===== src/rtl/quad_match_pkg.sv =====
// Shared types, default sizes and index-width helper for the quadrant matcher.
package quad_match_pkg;

  localparam int unsigned N_DEFAULT = 4;
  localparam int unsigned W_DEFAULT = 2;

  typedef enum logic [1:0] {
    S_IDLE,
    S_MATCH,
    S_DONE
  } state_e;

  // Width of one map index; at least one bit so the ports never collapse.
  function automatic int unsigned idx_width(input int unsigned n);
    return (n <= 1) ? 1 : $clog2(n);
  endfunction

endpackage


===== src/rtl/match_pick.sv =====
// Lowest-index free-and-equal search of one value against the target group.
module match_pick
  import quad_match_pkg::*;
#(
  parameter int unsigned N  = N_DEFAULT,
  parameter int unsigned W  = W_DEFAULT,
  parameter int unsigned IW = idx_width(N)
) (
  input  logic [W-1:0]   value_i,
  input  logic [N*W-1:0] b_i,
  input  logic [N-1:0]   used_i,
  output logic           found_o,
  output logic [IW-1:0]  idx_o
);

  // Priority encoder: the first hit in ascending order wins.
  always_comb begin
    found_o = 1'b0;
    idx_o   = '0;
    for (int j = 0; j < int'(N); j++) begin
      if (!found_o && !used_i[j] && (b_i[j*W +: W] == value_i)) begin
        found_o = 1'b1;
        idx_o   = IW'(j);
      end
    end
  end

endmodule


===== src/rtl/quad_match_seq.sv =====
// Sequential A-to-B matcher: one A element per cycle against a used mask over B,
// groups exchanged through valid/ready handshakes on both sides.
module quad_match_seq
  import quad_match_pkg::*;
#(
  parameter int unsigned N = N_DEFAULT,
  parameter int unsigned W = W_DEFAULT
) (
  input  logic                         clk,
  input  logic                         rst_n,
  input  logic                         in_valid,
  output logic                         in_ready,
  input  logic [N*W-1:0]               in_a,
  input  logic [N*W-1:0]               in_b,
  output logic                         out_valid,
  input  logic                         out_ready,
  output logic [N*idx_width(N)-1:0]    out_map,
  output logic [N-1:0]                 out_miss,
  output logic                         out_ok,
  output logic                         busy
);

  localparam int unsigned IW = idx_width(N);

  state_e            state_q, state_d;
  logic [IW-1:0]     k_q, k_d;
  logic [N-1:0]      used_q, used_d;
  logic [N*IW-1:0]   map_q, map_d;
  logic [N-1:0]      miss_q, miss_d;
  logic [N*W-1:0]    a_q, a_d;
  logic [N*W-1:0]    b_q, b_d;

  logic [W-1:0]      cur_a;
  logic              pick_found;
  logic [IW-1:0]     pick_idx;

  assign cur_a = a_q[k_q*W +: W];

  match_pick #(
    .N  (N),
    .W  (W),
    .IW (IW)
  ) u_pick (
    .value_i (cur_a),
    .b_i     (b_q),
    .used_i  (used_q),
    .found_o (pick_found),
    .idx_o   (pick_idx)
  );

  // State and datapath registers with synchronous active-low reset.
  always_ff @(posedge clk) begin
    if (!rst_n) begin
      state_q <= S_IDLE;
      k_q     <= '0;
      used_q  <= '0;
      map_q   <= '0;
      miss_q  <= '0;
      a_q     <= '0;
      b_q     <= '0;
    end else begin
      state_q <= state_d;
      k_q     <= k_d;
      used_q  <= used_d;
      map_q   <= map_d;
      miss_q  <= miss_d;
      a_q     <= a_d;
      b_q     <= b_d;
    end
  end

  // Next-state: latch on input handshake, one match step per cycle, hold in DONE.
  always_comb begin
    state_d = state_q;
    k_d     = k_q;
    used_d  = used_q;
    map_d   = map_q;
    miss_d  = miss_q;
    a_d     = a_q;
    b_d     = b_q;
    unique case (state_q)
      S_IDLE: begin
        if (in_valid) begin
          a_d     = in_a;
          b_d     = in_b;
          used_d  = '0;
          map_d   = '0;
          miss_d  = '0;
          k_d     = '0;
          state_d = S_MATCH;
        end
      end
      S_MATCH: begin
        if (pick_found) begin
          map_d[k_q*IW +: IW] = pick_idx;
          used_d[pick_idx]    = 1'b1;
          miss_d[k_q]         = 1'b0;
        end else begin
          // A miss leaves the used mask alone so later elements can still match.
          map_d[k_q*IW +: IW] = '0;
          miss_d[k_q]         = 1'b1;
        end
        if (k_q == IW'(N - 1)) begin
          state_d = S_DONE;
        end else begin
          k_d = k_q + IW'(1);
        end
      end
      S_DONE: begin
        if (out_ready) begin
          state_d = S_IDLE;
        end
      end
      default: state_d = S_IDLE;
    endcase
  end

  // Handshake flags decode straight from state; no DONE-to-IDLE bypass.
  always_comb begin
    in_ready  = (state_q == S_IDLE);
    out_valid = (state_q == S_DONE);
    busy      = (state_q != S_IDLE);
    out_map   = map_q;
    out_miss  = miss_q;
    out_ok    = ~|miss_q;
  end

endmodule


===== config.mk =====
export PLATFORM = ihp-sg13g2
export DESIGN_NAME = quad_match_seq
export DESIGN_NICKNAME = d
export VERILOG_FILES = /design/src/rtl/quad_match_pkg.sv /design/src/rtl/match_pick.sv /design/src/rtl/quad_match_seq.sv
export SDC_FILE = /design/constraint.sdc
export NUM_CORES = 1
export LEC_CHECK = 0
export BUFFER_PORTS_ARGS = -buffer_cell sg13g2_buf_2
export CAP_MARGIN = 10
export CELL_PAD_IN_SITES_DETAIL_PLACEMENT = 1
export CELL_PAD_IN_SITES_GLOBAL_PLACEMENT = 1
export CORE_ASPECT_RATIO = 2
export CORE_UTILIZATION = 41
export CTS_BUF_LIST = sg13g2_buf_2 sg13g2_buf_4 sg13g2_buf_8
export DETAILED_ROUTE_END_ITERATION = 10
export PLACE_DENSITY = 0.82
export SKIP_CTS_REPAIR_TIMING = 1
export SLEW_MARGIN = 20
export SYNTH_ARGS = -nofsm -noshare
export SYNTH_HDL_FRONTEND = slang
export SYNTH_HIERARCHICAL = 1
export SYNTH_SLANG_ARGS = --single-unit

===== constraint.sdc =====
create_clock -name clk -period 1.56 [get_ports clk]
set_clock_uncertainty 0.05 [all_clocks]
set_input_delay 0.156 -clock clk [delete_from_list [all_inputs] [get_ports clk]]
set_output_delay 0.156 -clock clk [all_outputs]
set_load 0.01 [all_outputs]

==> run metrics, run 1 <==
outcome finished, violations left; failing checks negative setup slack; WS Path Type flip-flop to flip-flop; warning count from the yosys run 4; syn_area_per_cell 16.7 sq um; setup TNS -0.0103 ns; Yosys cell types 30; hpwl dp roughly 5700 um; # DRC 0; Max VDD drop 3.84 mV; Clock Root Buffer buf_4; register area share after synthesis 52.0%; CTS H-tree lvls 3; WL/cell 22.5 um; Tmin final 1.57 ns; first-pass GRT wire length 10800 um; post-synthesis cell area roughly 3400 sq um; via count about 1600; Setup crit end kind flip-flop; hold_ws 0.0439 ns; RSZ-0062 raised after global routing true; drt pass-1 iters 4; Pins Over Slew Limit 0; Pwr Total 2.06 mW; DP Cell Count approximately 290; crit path setup slack, layout -0.0103 ns; filler cell count 572; Data arrival, critical path roughly 1.6 ns; TritonCTS buffer count 9; Rel. slew slack 91.7%; number of vias per cell 5.31; vias in the first global route 1663; chip height ~160 um; fin util 54.2%; area delta synth->final 27.2%; initial antenna violation count 0; Worst-Margin Slew between 0.2 and 0.25 ns; clock-pin slew on the worst setup and hold paths about 0.040 ns; final cell count without fillers 306; hold crit path type input port to flip-flop; crit share post-route 101%; die width 99.3 um; CTS Sinks 36; Critical Path RT 1.61 ns; R2R Path End out_map[2]$_SDFFE_PN0P_; P_leak 216 nW; CORE AREA 7960 sq um; pin count of the biggest net entering global routing 9; Setup-failing EPs final 1; flip-flop and latch count after synthesis 36; share of cells above drive strength 1 25.5%; Hold Crit Start in_a[3]; I/O pins 36; maxcap violations 0; Port Buf Inserts 35; Final Hold Fails 0; initial drt markers 111; grt ovf 0; Max Fclk roughly 640 MHz; RD Place Congestion 0.470; CTS Buffer Depth 2; Rows 33; layout net count between 300 and 400; number of diodes 0; Hold Crit Depth 3; clock latency at the later pin of the worst-skew pair 0.23 ns; Die ar. ~16000 sq um; Tapcells 0; WHS Endpoint a_q[3]$_SDFFE_PN0P_; max-fanout violation count 0; DRT Wirelength roughly 7000 um; R2R depth 10; most frequent cells in the layout 38 x nand2_1, 38 x buf_2, 36 x tiehi; Routed Antenna Nets 0; pwr/cell area 478 nW/um^2; reg-to-reg critical path startpoint k_q[0]$_SDFFE_PN0P_; R2R setup slack -0.01 ns; Gate Count Post-Synth 203; Worst setup SP type flip-flop; CTS tree built; crit path max fanout 4; total track usage 6.41%; Starting Density between 40% and 50%
## cells in the mapped netlist
library cell,instances,area (sq um)
nor3_1,4,36.3
nand2b_1,9,81.6
or4_1,2,29.0
a22oi_1,5,54.2
nor2_1,10,72.6
xnor2_1,2,29.0
and2_1,2,18.1
nor3_2,4,65.3
nor2_2,2,21.8
buf_1,3,21.8
nor2b_1,8,72.6
o21ai_1,9,81.6
nand3b_1,1,12.7
xor2_1,6,87.1
nor4_1,1,10.9
nand4_1,3,32.7
or2_1,1,9.07
buf_4,2,29.0
nand2_2,1,10.9
nor2b_2,2,25.4
tiehi,1,7.26
a21o_1,1,12.7
nand3_1,8,72.6
inv_1,4,21.8
dfrbpq_1,36,1760
a21oi_1,28,254
buf_8,3,70.8
mux4_1,2,76.2
nand2_1,42,305
buf_2,1,9.07
## logic make-up (layout without fill, tap and decap cells)
group                     after synthesis  after routing  share of synthesized area, %
and+or+nand+nor                       100            100                          25.8
AOI/OAI and AO/OA                      43             43                          11.9
DFF                                    36             36                          52.0
buffers and inverters                  13             81                          4.49
xor gates and xnor gates                8              8                          3.42
muxes                                   2              2                          2.24
other                                   1             36                         0.214
## where the power goes
group / internal (mW) / switching (mW) / total, mW
Combinational: 0.146 / 0.164 / 0.311
Clock: 0.219 / 0.217 / 0.436
Sequential: 1.30 / 0.0186 / 1.31
Total: 1.66 / 0.401 / 2.06
## cell type report
class | count | area, sq um | share of cell area [%]
clock inverters | 4 | 21.8 | 0.504
flip-flops and latches | 36 | 1770 | 40.9
clock buffers | 9 | 131 | 3.03
tie cells | 36 | 261 | 6.05
repair buffers | 64 | 566 | 13.1
multi-input cells | 153 | 1550 | 35.9
inverters | 4 | 23.6 | 0.546
## flip-flops by register name, indices dropped and copies added, names as in the netlist
register and flops:
a_q 8, out_map 8, k_q 2, used_q 4, state_q 2, b_q 8, out_miss 4
## how the worst max path moves through the flow
| stage | start | to | slack (ns) | cells after the start |
|---|---|---|---|---|
| after floorplan | k_q[0]$_SDFFE_PN0P_ | out_map[2]$_SDFFE_PN0P_ | 0.04 | 9 |
| after global placement | k_q[0]$_SDFFE_PN0P_ | out_map[5]$_SDFFE_PN0P_ | -0.03 | 9 |
| after detailed placement | k_q[0]$_SDFFE_PN0P_ | out_map[5]$_SDFFE_PN0P_ | -0.1 | 9 |
| after CTS | k_q[0]$_SDFFE_PN0P_ | out_map[4]$_SDFFE_PN0P_ | -0.11 | 9 |
| after global routing | k_q[0]$_SDFFE_PN0P_ | out_map[1]$_SDFFE_PN0P_ | -0.11 | 9 |
| final | k_q[0]$_SDFFE_PN0P_ | out_map[2]$_SDFFE_PN0P_ | -0.01 | 10 |
## metrics by stage
stage          instance area (sq um)  setup slack (ns)
3_3_place_gp                    4000           -0.0264
2_1_floorplan                   3650            0.0435
5_1_grt                         4320            -0.106
4_1_cts                         4150            -0.114
3_5_place_dp                    4000           -0.0990
6_report                        4320           -0.0103
## critical path, cell delays in order (launching register included)
cell and delay (ns):
dfrbpq_2 0.22, mux4_1 0.31, xor2_1 0.14, nor3_2 0.12, nor2_1 0.08, nand2_2 0.06, nand2_2 0.06, buf_2 0.10
buf_1 0.07, or4_1 0.20, o21ai_1 0.04
## metal layers
layer / GRT usage (%) / wire, um
Metal3: 7.36 / 2240
Metal4: 0.297 / 258
Metal2: 19.4 / 4390
Metal5: 0 / 0
Note: power is estimated with default switching activity, not from simulation.
==> run 2: changes to the inputs <==
--- a/config.mk
+++ b/config.mk
@@ -14,6 +14,7 @@
 export CTS_BUF_LIST = sg13g2_buf_2 sg13g2_buf_4 sg13g2_buf_8
 export DETAILED_ROUTE_END_ITERATION = 10
 export PLACE_DENSITY = 0.82
+export SETUP_SLACK_MARGIN = 0.05
 export SKIP_CTS_REPAIR_TIMING = 1
 export SLEW_MARGIN = 20
 export SYNTH_ARGS = -nofsm -noshare
==> run metrics, run 2 (synthesized netlist as in run 1, its figures left out) <==
Clock Root Buffer buf_4; hpwl dp 5660 um; die width 99.3 um; grt ovf 0; commonest non-fill, non-tap cell in the layout nand2_1; WL/cell around 23 um; filler cell count 581; WHS Endpoint b_q[3]$_SDFFE_PN0P_; WS Path Type flip-flop to flip-flop; crit path setup slack, layout -0.0119 ns; R2R Path End out_map[4]$_SDFFE_PN0P_; Tmin final 1.57 ns; slowest CP cell mux4_1; Die ar. 16300 sq um; Worst setup SP type flip-flop; placed cell area around 4000 sq um; I/O pins 36; Data arrival, critical path 1.61 ns; Final Hold Fails 0; fin util 53.0%; DRT Wirelength 6930 um; first-pass GRT wire length between 10000 and 15000 um; hold crit path type input port to flip-flop; CTS H-tree lvls 3; maxcap violations 0; Max Fclk 636 MHz; number of vias per cell 5.44; via count 1637; Rel. slew slack 91.2%; pin count of the biggest net entering global routing 9; worst-path cell chain mux4_1 > xor2_1 > nor3_2 > nor2_1 > nand2_2 > nand2_2 > nor3_2 > nand2_1 > o21ai_1; Hold Crit Depth 3; RD Place Congestion 0.472; # DRC 0; DP Cell Count between 200 and 300; area delta synth->final 24.3%; CTS Buffer Depth 2; max-fanout violation count 0; fin area 4220 sq um; Worst-Margin Slew 0.222 ns; setup slack at placement -0.0724 ns; RSZ-0062 raised after global routing true; share of cells above drive strength 1 between 20 and 25%; initial antenna violation count 0; drt pass-1 iters 4; Pins Over Slew Limit 0; Routed Antenna Nets 0; wire length on Metal4 316 um; P_leak 220 nW; Tapcells 0; area occupied by multi-input gates 1520 sq um; Metal3 routed WL between 2000 and 2500 um; number of diodes 0; Critical Path RT 1.60 ns; chip height 164 um; R2R depth 9; area occupied by registers 1770 sq um; WL Metal2 4360 um; outcome finished, violations left; setup TNS -0.0119 ns; Max VDD drop 4.06 mV; failing checks negative setup slack; CTS Sinks 36; clock-pin slew on the worst setup and hold paths 0.04 ns; layout net count 319; Port Buf Inserts 35; vias in the first global route approximately 1700; TritonCTS buffer count 9; total track usage 6.42%; initial drt markers 71; CORE AREA 7960 sq um; CP peak stage delay approximately 0.31 ns; pwr/cell area 478 nW/um^2; Hold Crit Start in_b[3]; crit share post-route 101%; Starting Density 42.6%; Rows 33; final cell count without fillers ~300; R2R setup slack -0.01 ns; Setup-failing EPs final 1; Setup crit end kind flip-flop; CTS tree built; crit path max fanout 4; clock latency at the later pin of the worst-skew pair 0.23 ns; most frequent cells in the layout 40 x nand2_1, 37 x buf_2, 36 x tiehi; reg-to-reg critical path startpoint k_q[0]$_SDFFE_PN0P_
[run 2: cell types whose count changed in the layout (fill, tap and decap cells not counted), moves of 2 or more]
| cell | previous run | this run |
|---|---|---|
| nand2_2 | 5 | 3 |
| buf_1 | 24 | 22 |
| nand2_1 | 38 | 40 |
| a21oi_2 | 4 | 1 |
| buf_8 | 2 | 0 |
| a21oi_1 | 24 | 27 |
[run 2: cell type report]
cell class	instances	area share, %
clock buffers	9	3.10
clock inverters	4	0.516
inverters	4	0.516
multi-input cells	153	36.1
flip-flops and latches	36	41.8
tie cells	36	6.19
repair buffers	59	11.7
[run 2: worst max-delay path, delay by kind of cell, from the launching register on]
kind	cells	cell delay, ns
muxes	1	0.31
AOI/OAI and AO/OA	1	0.13
xor gates and xnor gates	1	0.14
and+or+nand+nor	6	0.60
DFF	1	0.21
[run 2: report_power, final]
group / internal, mW / switching, mW
clock network: 0.219 / 0.214
logic: 0.116 / 0.151
registers: 1.30 / 0.0197
total: 1.63 / 0.385
[run 2: worst max path at each step]
| stage | startpoint | end |
|---|---|---|
| floorplan | k_q[0]$_SDFFE_PN0P_ | out_map[3]$_SDFFE_PN0P_ |
| global placement | k_q[0]$_SDFFE_PN0P_ | out_map[5]$_SDFFE_PN0P_ |
| detailed placement | k_q[0]$_SDFFE_PN0P_ | out_map[0]$_SDFFE_PN0P_ |
| CTS | k_q[0]$_SDFFE_PN0P_ | out_map[4]$_SDFFE_PN0P_ |
| global route | k_q[0]$_SDFFE_PN0P_ | out_miss[0]$_SDFFE_PN0P_ |
| finish | k_q[0]$_SDFFE_PN0P_ | out_map[4]$_SDFFE_PN0P_ |
[run 2: routing by layer]
metal	part of all wire [%]	up-vias	GRT usage [%]
Metal1	-	887	-
Metal2	63	706	19.0
Metal3	33	44	7.62
Metal4	4.6	0	0.356
Metal5	0	-	0
[run 2: metrics by stage]
stage | power, mW | hold slack [ns]
after floorplan | 1.49 | 0.209
after global placement | 1.57 | 0.226
after detailed placement | 1.57 | 0.237
after CTS | 2.01 | 0.0312
after global routing | 2.10 | 0.0258
final | 2.02 | 0.0455
==> run 3: changes to the inputs <==
--- a/config.mk
+++ b/config.mk
@@ -5,15 +5,16 @@
 export SDC_FILE = /design/constraint.sdc
 export NUM_CORES = 1
 export LEC_CHECK = 0
+export ABC_AREA = 1
 export BUFFER_PORTS_ARGS = -buffer_cell sg13g2_buf_2
 export CAP_MARGIN = 10
 export CELL_PAD_IN_SITES_DETAIL_PLACEMENT = 1
 export CELL_PAD_IN_SITES_GLOBAL_PLACEMENT = 1
 export CORE_ASPECT_RATIO = 2
-export CORE_UTILIZATION = 41
+export CORE_UTILIZATION = 40
 export CTS_BUF_LIST = sg13g2_buf_2 sg13g2_buf_4 sg13g2_buf_8
 export DETAILED_ROUTE_END_ITERATION = 10
-export PLACE_DENSITY = 0.82
+export PLACE_DENSITY = 0.81
 export SETUP_SLACK_MARGIN = 0.05
 export SKIP_CTS_REPAIR_TIMING = 1
 export SLEW_MARGIN = 20
==> run metrics, run 3 <==
Hold Crit Depth 3; I/O pins 36; failing checks negative setup slack; WL/cell 21.4 um; Die ar. roughly 17000 sq um; hold crit path type input port to flip-flop; CTS Sinks 36; pwr/cell area 490 nW/um^2; CTS H-tree lvls 3; grt ovf 0; WHS Endpoint a_q[4]$_SDFFE_PN0P_; Synth area leaders dfrbpq_1 50%, a21oi_1 8.8%, nand2_1 6.0%; share of cells above drive strength 1 28.3%; reg-to-reg critical path startpoint k_q[0]$_SDFFE_PN0P_; max-fanout violation count 0; Worst setup SP type flip-flop; CTS tree built; CP peak stage delay 0.23 ns; pin count of the biggest net entering global routing 9; Final Hold Fails 0; R2R Path End out_map[4]$_SDFFE_PN0P_; syn_area_per_cell 14.9 sq um; Max VDD drop a little over 4 mV; most common library cells after synthesis 36 x dfrbpq_1, 34 x a21oi_1, 32 x inv_1; initial drt markers 93; number of vias per cell 5.15; R2R depth 14; RD Place Congestion 0.481; Gate Count Post-Synth 235; Rel. slew slack around 92%; Max Fclk 607 MHz; RSZ-0062 raised after global routing true; flip-flop and latch count after synthesis 36; WS Path Type flip-flop to flip-flop; warning count from the yosys run 4; total track usage 6.35%; drt pass-1 iters 4; vias in the first global route ~1800; CORE AREA 8450 sq um; Worst-Margin Slew between 0.2 and 0.25 ns; top-area cell type share of the netlist area 50.2%; Flop pwr share between 60% and 70%; Setup crit end kind flip-flop; power share of the clock group 19.6%; number of diodes 0; CP delay by family, top simple AND/OR/NAND/NOR gates; P_leak 219 nW; clock-pin slew on the worst setup and hold paths 0.05 ns; # DRC 0; hpwl dp 5930 um; post-synth top area cell dfrbpq_1; Rows 34; clock latency at the later pin of the worst-skew pair around 0.23 ns; Synth Flop Type dfrbpq_1; TritonCTS buffer count 9; Buf/Inv on CP 3; Pwr Total 2.23 mW; chip height 168 um; via count 1801; P_sw 502 uW; Hold Crit Start in_a[4]; Critical Path RT 1.62 ns; commonest non-fill, non-tap cell in the layout buf_2; layout net count 368; Clock Root Buffer buf_4; sw frac approximately 22%; DRT Wirelength 7490 um; Comb pwr share 19.3%; setup slack at placement -0.193 ns; Data arrival, critical path 1.71 ns; Starting Density ~42%; Pins Over Slew Limit 0; register area share after synthesis between 50 and 60%; count leader, synth dfrbpq_1; most frequent cells in the layout 41 x buf_2, 36 x tiehi, 34 x dfrbpq_1, 34 x buf_1, 32 x inv_1; maxcap violations 0; Internal Dissipation 1.73 mW; crit path setup slack, layout -0.0883 ns; Setup-failing EPs final 13; Port Buf Inserts 35; outcome finished, violations left; R2R setup slack -0.09 ns; post-synthesis cell area 3510 sq um; first-pass GRT wire length 11500 um; Tapcells 0; slowest CP cell dfrbpq_2; area delta synth->final 29.5%; crit path max fanout 6; Yosys cell types 26; worst-path cell chain inv_1 > nor2_2 > nand2_2 > nand3_1 > buf_4 > xnor2_1 > nand3_1 > nor2b_2 > nand2_2 > nand3_1 > buf_1 > nor3_2 > nor2_1 > nor2_1; cell mode on critical path nand3_1; CTS Buffer Depth 2; die width just over 100 um; crit share post-route 106%; initial antenna violation count 0; Tmin final 1.65 ns; Routed Antenna Nets 0
## run 3: cell families after synthesis
logic type,share of synthesized area [%]
other cells,0.207
buf+inv,9.09
xor+xnor,2.89
simple gates,22.1
flops,50.2
compound gates,15.5
## run 3: final cells by class
| class | instances | area, sq um |
|---|---|---|
| multi-input cells | 156 | 1540 |
| repair buffers | 76 | 633 |
| inverters | 33 | 192 |
| fillers | 654 | 3900 |
| clock inverters | 4 | 21.8 |
| tie cells | 36 | 261 |
| clock buffers | 9 | 131 |
| flip-flops and latches | 36 | 1770 |
## run 3: how the worst max path moves through the flow
stage                   startpoint                       to  slack (ns)  cells past startpoint
2_1_floorplan  k_q[0]$_SDFFE_PN0P_  out_map[0]$_SDFFE_PN0P_        0.05                     14
6_report       k_q[0]$_SDFFE_PN0P_  out_map[4]$_SDFFE_PN0P_       -0.09                     14
3_3_place_gp   k_q[0]$_SDFFE_PN0P_  out_map[6]$_SDFFE_PN0P_       -0.16                     14
5_1_grt        k_q[1]$_SDFFE_PN0P_   used_q[0]$_SDFFE_PN0P_       -0.22                     14
4_1_cts        k_q[1]$_SDFFE_PN0P_  out_map[0]$_SDFFE_PN0P_       -0.21                     14
3_5_place_dp   k_q[1]$_SDFFE_PN0P_  out_map[0]$_SDFFE_PN0P_       -0.19                     14
## run 3: layer usage
layer / up-vias / global-route usage [%] / part of all wire (%) / routed length [um]
Metal2: 783 / 19.9 / 64 / 4830
Metal5: - / 0 / 0 / 0
Metal1: 984 / - / - / -
Metal4: 0 / 0 / 3.7 / 278
Metal3: 34 / 7.37 / 32 / 2380
## run 3: worst reg2reg max path, delay by kind of cell (launching register included)
| kind | cells | stage delay, ns |
|---|---|---|
| simple gates | 10 | 0.87 |
| buf+inv | 3 | 0.32 |
| flops | 1 | 0.23 |
| xor+xnor | 1 | 0.09 |
## run 3: per-stage QoR
step	instances	utilization [%]	area (sq um)	hold WS, ns	setup TNS (ns)
2_1_floorplan	270	-	3810	0.215	0
3_3_place_gp	328	50.0	4230	0.231	-1.93
3_5_place_dp	328	50.0	4230	0.233	-2.31
4_1_cts	341	51.8	4380	0.0752	-2.59
5_1_grt	350	53.8	4550	0.0607	-2.79
6_report	350	53.8	4550	0.0822	-0.982
## run 3: power by group through the flow
stage	Combinational, mW	Clock (mW)	Sequential [mW]
final	0.432	0.437	1.36
after global routing	0.482	0.493	1.37
after CTS	0.384	0.450	1.36
after detailed placement	0.383	0	1.38
after global placement	0.371	0	1.37
after floorplan	0.258	0	1.37
